[src/rtl/musa_boot_loader.sv]
// Framed byte-stream program loader: assembles big-endian words into imem
// from address 0 and holds the core in reset until the checksum verifies.
//
// Ports:
//   clk, rst            - clock, synchronous active-high reset
//   rx_data/valid/ready - incoming byte stream handshake
//   imem_addr/data/wren - one-cycle instruction memory write
//   core_rst_n          - active-low core reset, released on success
//   load_count          - words written in the current frame
//   done, error         - sticky success / reject flags
module musa_boot_loader #(
    parameter int ADDR_WIDTH = 18,
    parameter int MAX_WORDS  = 1024
) (
    input  logic                  clk,
    input  logic                  rst,
    input  logic [7:0]            rx_data,
    input  logic                  rx_valid,
    output logic                  rx_ready,
    output logic [ADDR_WIDTH-1:0] imem_addr,
    output logic [31:0]           imem_data,
    output logic                  imem_wren,
    output logic                  core_rst_n,
    output logic [15:0]           load_count,
    output logic                  done,
    output logic                  error
);

    typedef enum logic [2:0] {
        S_IDLE, S_LEN_HI, S_LEN_LO, S_DATA, S_CHECK, S_RUN, S_ERROR
    } state_t;

    localparam logic [16:0] MAXW = 17'(MAX_WORDS);

    state_t                state_q, state_d;
    logic                  started_q, started_d;
    logic [15:0]           len_q, len_d;
    logic [7:0]            chk_q, chk_d;
    logic [1:0]            bcnt_q, bcnt_d;
    logic [23:0]           asm_q, asm_d;
    logic [ADDR_WIDTH-1:0] addr_q, addr_d;
    logic [31:0]           data_q, data_d;
    logic                  wren_q, wren_d;
    logic [15:0]           count_q, count_d;

    logic        accept;
    logic [15:0] len_full;

    // started_q keeps rx_ready low for the first cycle after reset.
    assign rx_ready = started_q && (state_q != S_RUN) && (state_q != S_ERROR);
    assign accept   = rx_valid && rx_ready;
    assign len_full = {len_q[7:0], rx_data};

    always_comb begin
        state_d   = state_q;
        started_d = 1'b1;
        len_d     = len_q;
        chk_d     = chk_q;
        bcnt_d    = bcnt_q;
        asm_d     = asm_q;
        addr_d    = addr_q;
        data_d    = data_q;
        wren_d    = 1'b0;
        count_d   = count_q;

        // Address and count advance on the edge that ends the write strobe.
        if (wren_q) begin
            addr_d  = addr_q + ADDR_WIDTH'(1);
            count_d = count_q + 16'd1;
        end

        if (accept) begin
            unique case (state_q)
                S_IDLE: begin
                    if (rx_data == 8'hA5) begin
                        state_d = S_LEN_HI;
                        chk_d   = 8'h00;
                    end
                end
                S_LEN_HI: begin
                    len_d   = {8'h00, rx_data};
                    chk_d   = chk_q ^ rx_data;
                    state_d = S_LEN_LO;
                end
                S_LEN_LO: begin
                    len_d  = len_full;
                    chk_d  = chk_q ^ rx_data;
                    bcnt_d = 2'd0;
                    if ({1'b0, len_full} > MAXW)
                        state_d = S_ERROR;
                    else if (len_full == 16'd0)
                        state_d = S_CHECK;
                    else
                        state_d = S_DATA;
                end
                S_DATA: begin
                    chk_d  = chk_q ^ rx_data;
                    bcnt_d = bcnt_q + 2'd1;
                    if (bcnt_q == 2'd3) begin
                        data_d = {asm_q, rx_data};
                        wren_d = 1'b1;
                        // Previous word's count update has always landed
                        // by the time the next 4th byte arrives.
                        if (count_q + 16'd1 == len_q)
                            state_d = S_CHECK;
                    end else begin
                        asm_d = {asm_q[15:0], rx_data};
                    end
                end
                S_CHECK: begin
                    state_d = (rx_data == chk_q) ? S_RUN : S_ERROR;
                end
                default: ;
            endcase
        end
    end

    always_ff @(posedge clk) begin
        if (rst) begin
            state_q   <= S_IDLE;
            started_q <= 1'b0;
            len_q     <= '0;
            chk_q     <= '0;
            bcnt_q    <= '0;
            asm_q     <= '0;
            addr_q    <= '0;
            data_q    <= '0;
            wren_q    <= 1'b0;
            count_q   <= '0;
        end else begin
            state_q   <= state_d;
            started_q <= started_d;
            len_q     <= len_d;
            chk_q     <= chk_d;
            bcnt_q    <= bcnt_d;
            asm_q     <= asm_d;
            addr_q    <= addr_d;
            data_q    <= data_d;
            wren_q    <= wren_d;
            count_q   <= count_d;
        end
    end

    assign imem_addr  = addr_q;
    assign imem_data  = data_q;
    assign imem_wren  = wren_q;
    assign load_count = count_q;
    assign done       = (state_q == S_RUN);
    assign error      = (state_q == S_ERROR);
    assign core_rst_n = (state_q == S_RUN);

endmodule
[config.mk]
export PLATFORM = asap7
export DESIGN_NAME = musa_boot_loader
export DESIGN_NICKNAME = d
export VERILOG_FILES = /design/src/rtl/musa_boot_loader.sv
export SDC_FILE = /design/constraint.sdc
export NUM_CORES = 1
export LEC_CHECK = 0
export BUFFER_PORTS_ARGS = -buffer_cell BUFx2_ASAP7_75t_R
export CAP_MARGIN = 30
export CORE_UTILIZATION = 55
export CORNER = WC
export DETAILED_ROUTE_END_ITERATION = 12
export GPL_ROUTABILITY_DRIVEN = 0
export PLACE_DENSITY = 0.87
export SLEW_MARGIN = 0
export SYNTH_ARGS = -nofsm -noshare
export SYNTH_HDL_FRONTEND = slang
export SYNTH_SLANG_ARGS = --single-unit
[constraint.sdc]
# times in ps, capacitances in fF
create_clock -name clk -period 640 [get_ports clk]
set_input_delay 96 -clock clk [delete_from_list [all_inputs] [get_ports clk]]
set_output_delay 96 -clock clk [all_outputs]
set_load 10 [all_outputs]
==> run_summary.xml, run 1 <==
<?xml version="1.0" encoding="UTF-8"?>
<metrics>
  <group name="status">
    <metric name="result_of_the_run" unit="">finished clean</metric>
  </group>
  <group name="power">
    <metric name="power.internal" unit="uW">296</metric>
    <metric name="sw_frac_of_total" unit="">0.203</metric>
    <metric name="combinationalPowerShare" unit="">0.025</metric>
    <metric name="p_per_area" unit="mW/mm2">3880</metric>
    <metric name="power_frac_clock" unit="">0.500</metric>
    <metric name="p_leak" unit="nW">1420</metric>
    <metric name="power.ir.vdd_worst" unit="V">0.00152</metric>
    <metric name="switchingPower" unit="uW">75.9</metric>
    <metric name="seq_power_share" unit="">0.475</metric>
  </group>
  <group name="global_routing">
    <metric name="grt_util_all_layers" unit="">0.0896</metric>
    <metric name="first_global_vias" unit="">5437</metric>
    <metric name="grt_start_max_net_pins" unit="">76</metric>
    <metric name="globalRoute.totalOverflow" unit="">0</metric>
    <metric name="grt_pass1_wl" unit="mm">2.50</metric>
  </group>
  <group name="floorplan">
    <metric name="fp-row-count" unit="">47</metric>
    <metric name="die_h" unit="um">14.8</metric>
    <metric name="design.portCount" unit="">82</metric>
    <metric name="start_util" unit="">0.557</metric>
    <metric name="die_x" unit="um">14.8</metric>
    <metric name="die_area" unit="um2">219</metric>
    <metric name="core_region_area" unit="um2">162</metric>
  </group>
  <group name="timing">
    <metric name="tns" unit="ps">0</metric>
    <metric name="portion_of_the_clock_cycle_consumed_by_the_worst_path_in_the_final_layout" unit="">0.878</metric>
    <metric name="final_max_slew_viol_count" unit="">0</metric>
    <metric name="whs" unit="ps">23.7</metric>
    <metric name="final.setup_skew" unit="ps">8.66</metric>
    <metric name="hold_violations" unit="">0</metric>
    <metric name="achievable_frequency" unit="MHz">1780</metric>
    <metric name="max-slew-margin-rel" unit="">0.301</metric>
    <metric name="fin_crit" unit="ps">562</metric>
    <metric name="final.setup.worst_slack" unit="ps">78.0</metric>
    <metric name="rsz_0062_raised_after_global_routing" unit="">false</metric>
    <metric name="finalSetupViolations" unit="">0</metric>
    <metric name="max_slew.worst_pin.slew" unit="ps">224</metric>
  </group>
  <group name="worst_setup_path">
    <metric name="critical_path.startpoint" unit="">imem_addr[3]</metric>
    <metric name="reg2reg_setup_slack" unit="ps">78</metric>
    <metric name="worstPathRequired" unit="ps">738</metric>
    <metric name="r2r-start" unit="">imem_addr[3]</metric>
    <metric name="cp_slowest_stage_delay" unit="ps">102</metric>
    <metric name="rr_worst_depth" unit="">7</metric>
    <metric name="reg2reg_to" unit="">imem_addr[17]</metric>
    <metric name="worstSetupPathType" unit="">register to register</metric>
    <metric name="worstSetupEndpointType" unit="">register</metric>
    <metric name="crit_path_max_fanout" unit="">5</metric>
    <metric name="timing.critical_path.to" unit="">imem_addr[17]</metric>
    <metric name="crit_path_start_kind" unit="">register</metric>
    <metric name="crit_arrival" unit="ps">660</metric>
    <metric name="cp_cell_sequence" unit="">OR5x1 -&gt; OR4x1 -&gt; OR4x1 -&gt; OR3x1 -&gt; OR2x2 -&gt; OAI21x1 -&gt; AND3x2</metric>
    <metric name="timing.critical_path.mode_cell" unit="">OR4x1</metric>
    <metric name="slowest_stage" unit="">OR5x1</metric>
  </group>
  <group name="routing">
    <metric name="detail_route.wl_per_cell" unit="um">1.89</metric>
    <metric name="wl_m2" unit="um">576</metric>
    <metric name="drcViolationCount" unit="">0</metric>
    <metric name="drt_pass1_iterations" unit="">4</metric>
    <metric name="wl_m3" unit="um">797</metric>
    <metric name="routed-wl-m4" unit="um">146</metric>
    <metric name="route.detailed.vias_per_inst" unit="">6.95</metric>
    <metric name="first_iter_violations" unit="">150</metric>
    <metric name="totalWireLength" unit="mm">1.55</metric>
    <metric name="via_count" unit="">5730</metric>
    <metric name="antenna_left" unit="">0</metric>
  </group>
  <group name="clock_network">
    <metric name="htree_levels" unit="">4</metric>
    <metric name="clkLatencyLatePin" unit="ps">123</metric>
    <metric name="cts-buffers-inserted" unit="">17</metric>
    <metric name="cts_tree" unit="">done</metric>
    <metric name="ctsLongestPathBuffers" unit="">2</metric>
    <metric name="ctsRootBufferMaster" unit="">BUFx4</metric>
    <metric name="clk_pin_slew" unit="ps">22</metric>
    <metric name="numClockSinks" unit="">121</metric>
  </group>
  <group name="synth">
    <metric name="netlist-cell-type-count" unit="">29</metric>
    <metric name="post_synth_instance_area" unit="um2">90.0</metric>
    <metric name="synthesized_netlist_cell_count" unit="">722</metric>
    <metric name="ys.warnings.count" unit="">1</metric>
    <metric name="ys.flop_type" unit="">DFFHQNx1</metric>
    <metric name="synth.ff_latch_count" unit="">121</metric>
    <metric name="syn_nets" unit="">733</metric>
    <metric name="synth_async_sr_flop_share" unit="">0</metric>
    <metric name="synth_sequential_area_ratio" unit="">0.392</metric>
    <metric name="synth_largest_type_area_fraction" unit="">0.392</metric>
    <metric name="synthesis.area_per_instance" unit="um2">0.125</metric>
    <metric name="netlist.top_cell.by_area" unit="">DFFHQNx1</metric>
    <metric name="synth_area_leaders" unit="">DFFHQNx1 39%, BUFx2 9.2%, OA211x2 8.9%, NAND2x1 8.4%, XNOR2x2 5.2%</metric>
  </group>
  <group name="finish">
    <metric name="final.fill_count" unit="">770</metric>
    <metric name="drive_gt1_frac" unit="">0.408</metric>
    <metric name="number_of_nets_at_the_end_of_the_flow" unit="">728</metric>
    <metric name="area_growth" unit="%">6.87</metric>
    <metric name="post_layout_nonfiller_instances" unit="">824</metric>
    <metric name="diodes" unit="">0</metric>
    <metric name="multiInputGateArea" unit="um2">42.7</metric>
    <metric name="final-seq-area" unit="um2">35.3</metric>
  </group>
  <group name="placement">
    <metric name="buffer_ports.inserted" unit="">81</metric>
    <metric name="pre_cts_slack" unit="ps">78.2</metric>
    <metric name="placed_cells" unit="">791</metric>
    <metric name="detailed_place_hpwl" unit="mm">1.12</metric>
  </group>
  <group name="job">
    <metric name="drv_cap" unit="">0</metric>
  </group>
  <group name="worst_hold_path">
    <metric name="hold_class" unit="">input pin to register</metric>
  </group>
</metrics>
## cell type report
cell class | count | area share
clock inverters | 5 | 0.00379
well taps | 94 | 0.0285
flip-flops and latches | 121 | 0.367
repair buffers | 90 | 0.0696
multi-input cells | 402 | 0.444
inverters | 85 | 0.0390
clock buffers | 27 | 0.0487
## cell usage in the layout (no fill, tap or decap), drive strengths merged
cell type and n:
DFFHQN 121, BUF 117, INV 90, NAND2 86, OA211 69, AND2 32, AND3 30, XNOR2 29
OR3 27, OR2 21, OAI22 16, AO21 14, OA21 14, OAI21 13, OR4 11, XOR2 8
AOI21 6, AND4 6, NOR2 5, AOI211 4, OR5 3, NOR3 2, AO32 2, OA22 1
AND5 1, NAND3 1, AO221 1
## power by group through the flow
stage / sequential [mW] / clock, mW / combinational [mW]
after floorplan: 0.183 / 0 / 0.00776
after global placement: 0.183 / 0 / 0.00919
after detailed placement: 0.183 / 0 / 0.00935
after CTS: 0.177 / 0.187 / 0.00938
after global routing: 0.177 / 0.194 / 0.00989
final: 0.177 / 0.187 / 0.00937
## critical path: cells and delay by family, from the launching register on
kind	cells	cell delay, ps
compound gates	1	21
flops	1	93
simple gates	6	424
## logic make-up (layout without fill, tap and decap cells)
group / count (synthesis) / after routing / share of synthesized area
AOI/OAI and AO/OA: 140 / 140 / 0.183
xor gates and xnor gates: 37 / 37 / 0.0659
buffers and inverters: 199 / 207 / 0.134
DFF: 121 / 121 / 0.392
and+or+nand+nor: 225 / 225 / 0.225
## metrics by stage
step	utilization	area (um2)	power [mW]
2_1_floorplan	-	90.0	0.191
6_report	0.595	96.2	0.373
3_3_place_gp	0.563	91.1	0.192
4_1_cts	0.594	96.1	0.374
3_5_place_dp	0.563	91.1	0.192
5_1_grt	0.595	96.2	0.381
## flip-flops by register name (all words and copies together), names as in the netlist
register	flops
len_q	16
started_q	1
load_count	16
asm_q	24
imem_data	32
imem_wren	1
state_q	3
bcnt_q	2
chk_q	8
imem_addr	18
## layer usage
metal	global-route usage	part of all wire	up-vias
M5	0.0206	0.022	0
M3	0.190	0.51	289
M7	0	0	-
M1	-	-	2310
M2	0.188	0.37	3079
M4	0.0358	0.094	52
M6	0	0	0
## synth_stat cells (2+ instances only)
cell type  instances
AND2x2            32
AND3x1            29
AND4x1             6
AO21x1            14
AO32x1             2
AOI211x1           4
AOI21x1            6
BUFx2            113
DFFHQNx1         121
INVx1             85
NAND2x1           86
NOR2x1             5
NOR3x1             2
OA211x2           69
OA21x2            14
OAI21x1           13
OAI22x1           16
OR2x2             21
OR3x1             27
OR4x1             11
OR5x1              3
XNOR2x2           29
XOR2x2             8
## worst min path at each step
stage	startpoint	endpoint	slack (ps)	depth (start not counted)
final	rst	load_count[10]	24	3
after global routing	rst	load_count[10]	20	3
after CTS	rst	load_count[10]	2	2
after detailed placement	imem_addr[11]	imem_addr[11]	102	1
after global placement	imem_addr[16]	imem_addr[16]	100	1
after floorplan	rst	load_count[10]	89	1
## timing repair
| item | in CTS | in global routing |
|---|---|---|
| hold endpoints to repair | 0 | 2 |
| hold buffers | 0 | 1 |
| setup buffers | 0 | 0 |
| gates resized for setup | 0 | 0 |
Power figures use the tool's default switching activity.
==> run 2: changes to the inputs <==
REMOVE_ABC_BUFFERS = 1   (was unset)
==> run 2 against run 1 <==
Effect of this change:
- setup slack got worse by 12 ps
- highest routed layer unchanged
- global-route usage fell by 0.23 points
- core utilization rose by 0.73 points
- power rose by 12%
- register-to-register slack got worse by 12 ps
- critical path type unchanged
- final area rose by 1.2%
==> run_summary.xml, run 2 (same netlist as run 1, synthesis figures left out) <==
<?xml version="1.0" encoding="UTF-8"?>
<metrics>
  <group name="floorplan">
    <metric name="die_h" unit="um">14.8</metric>
    <metric name="core_region_area" unit="um2">162</metric>
    <metric name="fp-row-count" unit="">47</metric>
    <metric name="die_x" unit="um">14.8</metric>
    <metric name="design.portCount" unit="">82</metric>
    <metric name="start_util" unit="">0.557</metric>
    <metric name="die_area" unit="um2">219</metric>
  </group>
  <group name="power">
    <metric name="power.internal" unit="uW">338</metric>
    <metric name="overall_power" unit="uW">419</metric>
    <metric name="combinationalPowerShare" unit="">0.022</metric>
    <metric name="power.ir.vdd_worst" unit="V">0.00182</metric>
    <metric name="sw_frac_of_total" unit="">0.189</metric>
    <metric name="p_per_area" unit="mW/mm2">4300</metric>
    <metric name="power_frac_clock" unit="">0.554</metric>
    <metric name="switchingPower" unit="uW">79.2</metric>
    <metric name="p_leak" unit="nW">1450</metric>
    <metric name="seq_power_share" unit="">0.423</metric>
  </group>
  <group name="routing">
    <metric name="first_iter_violations" unit="">204</metric>
    <metric name="drt_pass1_iterations" unit="">4</metric>
    <metric name="totalWireLength" unit="mm">1.54</metric>
    <metric name="via_count" unit="">5792</metric>
    <metric name="drcViolationCount" unit="">0</metric>
    <metric name="detail_route.wl_per_cell" unit="um">1.88</metric>
    <metric name="route.detailed.vias_per_inst" unit="">7.05</metric>
    <metric name="antenna_left" unit="">0</metric>
  </group>
  <group name="worst_hold_path">
    <metric name="hold_class" unit="">input pin to register</metric>
  </group>
  <group name="clock_network">
    <metric name="clk_pin_slew" unit="ps">21</metric>
    <metric name="clkLatencyLatePin" unit="ps">122</metric>
    <metric name="numClockSinks" unit="">121</metric>
    <metric name="htree_levels" unit="">4</metric>
    <metric name="cts_tree" unit="">done</metric>
    <metric name="ctsRootBufferMaster" unit="">BUFx4</metric>
    <metric name="ctsLongestPathBuffers" unit="">2</metric>
    <metric name="cts-buffers-inserted" unit="">17</metric>
  </group>
  <group name="timing">
    <metric name="rsz_0062_raised_after_global_routing" unit="">false</metric>
    <metric name="fin_crit" unit="ps">574</metric>
    <metric name="final.setup_skew" unit="ps">7.48</metric>
    <metric name="portion_of_the_clock_cycle_consumed_by_the_worst_path_in_the_final_layout" unit="">0.897</metric>
    <metric name="max_slew.worst_pin.slew" unit="ps">225</metric>
    <metric name="achievable_frequency" unit="MHz">1740</metric>
    <metric name="hold_violations" unit="">0</metric>
    <metric name="final_max_slew_viol_count" unit="">0</metric>
    <metric name="finalSetupViolations" unit="">0</metric>
    <metric name="max-slew-margin-rel" unit="">0.296</metric>
    <metric name="tns" unit="ps">0</metric>
  </group>
  <group name="worst_setup_path">
    <metric name="crit_path_start_kind" unit="">register</metric>
    <metric name="worstSetupPathType" unit="">register to register</metric>
    <metric name="worstPathRequired" unit="ps">738</metric>
    <metric name="crit_arrival" unit="ps">671</metric>
    <metric name="cp_slowest_stage_delay" unit="ps">122</metric>
    <metric name="slowest_stage" unit="">OR5x1</metric>
    <metric name="worstSetupEndpointType" unit="">register</metric>
    <metric name="cp_cell_sequence" unit="">OR4x1 -&gt; OR5x1 -&gt; AO21x1 -&gt; AO32x1 -&gt; AND5x1 -&gt; AOI21x1 -&gt; OA211x2</metric>
    <metric name="crit_path_max_fanout" unit="">9</metric>
    <metric name="reg2reg_setup_slack" unit="ps">66</metric>
  </group>
  <group name="job">
    <metric name="drv_cap" unit="">0</metric>
  </group>
  <group name="finish">
    <metric name="area_growth" unit="%">8.18</metric>
    <metric name="drive_gt1_frac" unit="">0.406</metric>
    <metric name="final_common_cell" unit="">DFFHQNx1</metric>
    <metric name="largest_register_ff_count" unit="">32</metric>
    <metric name="layout_common_cells" unit="">121 x DFFHQNx1, 86 x NAND2x1, 86 x BUFx2</metric>
    <metric name="number_of_nets_at_the_end_of_the_flow" unit="">726</metric>
    <metric name="diodes" unit="">0</metric>
    <metric name="post_layout_nonfiller_instances" unit="">821</metric>
  </group>
  <group name="global_routing">
    <metric name="grt_start_max_net_pins" unit="">65</metric>
    <metric name="globalRoute.totalOverflow" unit="">0</metric>
    <metric name="grt_util_all_layers" unit="">0.0873</metric>
    <metric name="grt_pass1_wl" unit="mm">2.47</metric>
    <metric name="first_global_vias" unit="">5488</metric>
  </group>
  <group name="placement">
    <metric name="buffer_ports.inserted" unit="">81</metric>
    <metric name="placed_cells" unit="">789</metric>
    <metric name="detailed_place_hpwl" unit="mm">1.08</metric>
  </group>
  <group name="status">
    <metric name="result_of_the_run" unit="">finished clean</metric>
  </group>
</metrics>
[run 2: changes by cell type in the layout (fill, tap and decap cells not counted)]
cell and change:
INVx6 +1, INVx5 +1, BUFx3 +1, BUFx4f -3, BUFx10 +3, INVx3 -3
BUFx24 +3, BUFx5 -1, BUFx2 -5
[run 2: final cells by class]
class                   instances  area, um2
multi-input cells             402       42.7
well taps                      94       2.74
fillers                       768       64.3
clock inverters                 4      0.365
clock buffers                  27       6.04
repair buffers                 88       6.52
inverters                      85       3.75
flip-flops and latches        121       35.3
[run 2: worst paths after layout]
kind,from,to,cells after the start
hold reg to reg,imem_addr[11],imem_addr[11],1
hold / removal,rst,load_count[10],3
setup / recovery,load_count[1],state_q[0],7
setup reg to reg,load_count[1],state_q[0],7
[run 2: power by group through the flow]
stage / logic, mW / registers [mW] / clock network [mW]
2_1_floorplan: 0.00563 / 0.183 / 0
3_3_place_gp: 0.00907 / 0.183 / 0
3_5_place_dp: 0.00920 / 0.183 / 0
4_1_cts: 0.00924 / 0.177 / 0.234
5_1_grt: 0.00972 / 0.177 / 0.239
6_report: 0.00937 / 0.177 / 0.232
[run 2: stage by stage]
| step | util | area [um2] | setup WS (ps) | hold WS, ps |
|---|---|---|---|---|
| final | 0.602 | 97.4 | 66.1 | 27.7 |
| after global routing | 0.602 | 97.4 | 59.1 | 23.3 |
| after CTS | 0.602 | 97.3 | 73.3 | 0.913 |
| after detailed placement | 0.562 | 90.9 | 78.1 | 103 |
| after global placement | 0.562 | 90.9 | 89.8 | 100 |
| after floorplan | - | 81.7 | 23.1 | 89.0 |
[run 2: metal layers]
layer / vias up / track usage / routed length (um)
M7: - / 0 / 0
M6: 0 / 0 / 0
M5: 0 / 0.0352 / 74
M4: 76 / 0.0266 / 131
M3: 325 / 0.185 / 788
M2: 3086 / 0.177 / 548
M1: 2305 / - / -
[run 2: what timing repair did]
item / in CTS / in global routing
hold buffers: 0 / 1
hold endpoints to repair: 0 / 1
gates resized for setup: 0 / 0
setup buffers: 0 / 0
[run 2: critical path, delay by kind of cell, from the launching register on]
kind,cells,cell delay [ps]
AOI/OAI and AO/OA,4,173
DFF,1,110
and+or+nand+nor,3,264
==> run 3: changes to the inputs <==
ABC_AREA = 1   (was unset)
clock period = 707 ps   (was 640 ps; I/O delays follow)
==> run 3 against run 2 <==
Effect of this change:
- routed wire length grew 16%
- critical path type unchanged
- core utilization up 0.88 points
- sequential share of layout area decreased by 3.6 points
- combinational power fell by 4.2%
- synthesized cell count rose by 13%
- setup slack improved by 74 ps
- die area rose by 9.1%
- largest power group unchanged
- critical path depth is 5 higher
- flip-flop and latch count unchanged
==> run_summary.xml, run 3 <==
<?xml version="1.0" encoding="UTF-8"?>
<metrics>
  <group name="synth">
    <metric name="synthesis.area_per_instance" unit="um2">0.122</metric>
    <metric name="synthesized_netlist_cell_count" unit="">817</metric>
    <metric name="post-synth-top-count-cell" unit="">INVx1</metric>
    <metric name="synth_largest_type_area_fraction" unit="">0.354</metric>
    <metric name="synth_area_leaders" unit="">DFFHQNx1 35%, OA21x2 7.9%, NAND2x1 6.1%, INVx1 5.6%, BUFx2 5.3%</metric>
    <metric name="synth.cells.most_frequent" unit="">128 x INVx1, 121 x DFFHQNx1, 77 x OA21x2, 72 x BUFx2, 69 x NAND2x1</metric>
    <metric name="synth_async_sr_flop_share" unit="">0</metric>
    <metric name="ys.flop_type" unit="">DFFHQNx1</metric>
    <metric name="synth_sequential_area_ratio" unit="">0.354</metric>
    <metric name="post_synth_instance_area" unit="um2">99.6</metric>
    <metric name="netlist.top_cell.by_area" unit="">DFFHQNx1</metric>
    <metric name="ys.warnings.count" unit="">1</metric>
    <metric name="synth.ff_latch_count" unit="">121</metric>
    <metric name="netlist-cell-type-count" unit="">35</metric>
  </group>
  <group name="timing">
    <metric name="max-slew-margin-rel" unit="">0.123</metric>
    <metric name="hold_violations" unit="">0</metric>
    <metric name="finalSetupViolations" unit="">0</metric>
    <metric name="fin_crit" unit="ps">567</metric>
    <metric name="achievable_frequency" unit="MHz">1760</metric>
    <metric name="final.setup_skew" unit="ps">7.78</metric>
    <metric name="max_slew.worst_pin.slew" unit="ps">281</metric>
    <metric name="final_max_slew_viol_count" unit="">0</metric>
    <metric name="rsz_0062_raised_after_global_routing" unit="">false</metric>
    <metric name="whs" unit="ps">34.4</metric>
    <metric name="portion_of_the_clock_cycle_consumed_by_the_worst_path_in_the_final_layout" unit="">0.802</metric>
  </group>
  <group name="routing">
    <metric name="first_iter_violations" unit="">184</metric>
    <metric name="drcViolationCount" unit="">0</metric>
    <metric name="route.detailed.vias_per_inst" unit="">7.15</metric>
    <metric name="detail_route.wl_per_cell" unit="um">1.89</metric>
    <metric name="via_count" unit="">6788</metric>
    <metric name="antenna_left" unit="">0</metric>
    <metric name="drt_pass1_iterations" unit="">4</metric>
    <metric name="totalWireLength" unit="mm">1.79</metric>
  </group>
  <group name="floorplan">
    <metric name="design.portCount" unit="">82</metric>
    <metric name="start_util" unit="">0.562</metric>
    <metric name="die_x" unit="um">15.5</metric>
    <metric name="fp-row-count" unit="">49</metric>
    <metric name="core_region_area" unit="um2">177</metric>
    <metric name="die_area" unit="um2">239</metric>
    <metric name="die_h" unit="um">15.5</metric>
  </group>
  <group name="clock_network">
    <metric name="ctsRootBufferMaster" unit="">BUFx4</metric>
    <metric name="clkLatencyLatePin" unit="ps">123</metric>
    <metric name="postCtsSetupRepairBufs" unit="">0</metric>
    <metric name="htree_levels" unit="">4</metric>
    <metric name="ctsLongestPathBuffers" unit="">2</metric>
    <metric name="postCtsHoldBufs" unit="">0</metric>
    <metric name="clk_pin_slew" unit="ps">23</metric>
    <metric name="cts-buffers-inserted" unit="">17</metric>
    <metric name="numClockSinks" unit="">121</metric>
    <metric name="cts_tree" unit="">done</metric>
    <metric name="postCtsResizedCells" unit="">0</metric>
  </group>
  <group name="global_routing">
    <metric name="globalRoute.totalOverflow" unit="">0</metric>
    <metric name="first_global_vias" unit="">6218</metric>
    <metric name="grt_pass1_wl" unit="mm">2.92</metric>
    <metric name="grt_start_max_net_pins" unit="">73</metric>
    <metric name="grt_util_all_layers" unit="">0.0928</metric>
  </group>
  <group name="placement">
    <metric name="buffer_ports.inserted" unit="">81</metric>
    <metric name="placed_cells" unit="">917</metric>
    <metric name="detailed_place_hpwl" unit="mm">1.26</metric>
  </group>
  <group name="worst_setup_path">
    <metric name="cp_cell_sequence" unit="">NOR2x2 -&gt; NAND2x2 -&gt; NOR2x2 -&gt; NAND2x2 -&gt; NAND2x2 -&gt; NAND2x2 -&gt; NOR2x1 -&gt; OAI22x1 -&gt; NOR2x1 -&gt; AOI21x1 -&gt; OAI21x1 -&gt; AOI21x1</metric>
    <metric name="worstSetupPathType" unit="">register to register</metric>
    <metric name="cp_top_family" unit="">simple AND/OR/NAND/NOR gates</metric>
    <metric name="crit_path_start_kind" unit="">register</metric>
    <metric name="reg2reg_setup_slack" unit="ps">140</metric>
    <metric name="timing.critical_path.mode_cell" unit="">NAND2x2</metric>
    <metric name="cp_slowest_stage_delay" unit="ps">124</metric>
    <metric name="slowest_stage" unit="">DFFHQNx1</metric>
    <metric name="cp_num_buf_inv" unit="">0</metric>
    <metric name="worstPathRequired" unit="ps">800</metric>
    <metric name="crit_path_max_fanout" unit="">9</metric>
    <metric name="worstSetupEndpointType" unit="">register</metric>
    <metric name="crit_arrival" unit="ps">660</metric>
  </group>
  <group name="power">
    <metric name="power.internal" unit="uW">282</metric>
    <metric name="switchingPower" unit="uW">77.9</metric>
    <metric name="sw_frac_of_total" unit="">0.216</metric>
    <metric name="seq_power_share" unit="">0.444</metric>
    <metric name="p_per_area" unit="mW/mm2">3340</metric>
    <metric name="power_frac_clock" unit="">0.531</metric>
    <metric name="power.ir.vdd_worst" unit="V">0.00130</metric>
    <metric name="p_leak" unit="nW">1560</metric>
    <metric name="combinationalPowerShare" unit="">0.025</metric>
  </group>
  <group name="worst_hold_path">
    <metric name="hold_class" unit="">input pin to register</metric>
  </group>
  <group name="finish">
    <metric name="drive_gt1_frac" unit="">0.361</metric>
    <metric name="post_layout_nonfiller_instances" unit="">949</metric>
    <metric name="layout_common_cells" unit="">127 x INVx1, 121 x DFFHQNx1, 84 x BUFx2</metric>
    <metric name="final_common_cell" unit="">INVx1</metric>
    <metric name="number_of_nets_at_the_end_of_the_flow" unit="">849</metric>
    <metric name="final.fill_count" unit="">890</metric>
    <metric name="diodes" unit="">0</metric>
    <metric name="largest_register_ff_count" unit="">32</metric>
    <metric name="final-seq-area" unit="um2">35.3</metric>
    <metric name="multiInputGateArea" unit="um2">51.7</metric>
    <metric name="area_growth" unit="%">8.73</metric>
  </group>
  <group name="job">
    <metric name="drv_cap" unit="">0</metric>
  </group>
  <group name="status">
    <metric name="result_of_the_run" unit="">finished clean</metric>
  </group>
</metrics>
[run 3: cell families after synthesis]
family,synth area share
simple gates,0.233
compound gates,0.257
buf+inv,0.126
xor+xnor,0.0294
flops,0.354
[run 3: final cells by class]
type	instances	share of cell area
timing repair buffer	87	0.0590
multi-input combinational	476	0.478
clock inverter	9	0.00983
clock buffer	23	0.0451
sequential	121	0.326
tap	98	0.0264
inverter	135	0.0560
[run 3: through the flow]
stage | utilization | instance area [um2] | setup slack, ps | power, mW | setup TNS [ps]
floorplan | - | 93.0 | -177 | 0.171 | -6193
global placement | 0.577 | 102 | 164 | 0.175 | 0
detailed placement | 0.577 | 102 | 149 | 0.175 | 0
CTS | 0.611 | 108 | 137 | 0.362 | 0
global route | 0.611 | 108 | 120 | 0.369 | 0
finish | 0.611 | 108 | 140 | 0.361 | 0
[run 3: power by group through the flow]
stage                     Clock (mW)  Combinational, mW  Sequential, mW
after floorplan                    0            0.00544           0.166
after global placement             0            0.00886           0.166
after detailed placement           0            0.00894           0.166
after CTS                      0.193            0.00898           0.160
after global routing           0.200            0.00942           0.160
final                          0.192            0.00898           0.160
[run 3: final timing paths]
path / from / endpoint / cells after the start
max: load_count[1] / state_q[2] / 12
min: rx_data[2] / imem_data[2] / 2
max reg2reg: load_count[1] / state_q[2] / 12
min reg2reg: asm_q[21] / imem_data[29] / 1
[run 3: layer usage]
metal / vias to the layer above / GRT usage / routed length (um)
M7: - / 0 / 0
M6: 0 / 0 / 0
M5: 0 / 0.0225 / 36
M4: 56 / 0.0357 / 178
M3: 401 / 0.177 / 864
M2: 3680 / 0.219 / 711
M1: 2651 / - / -
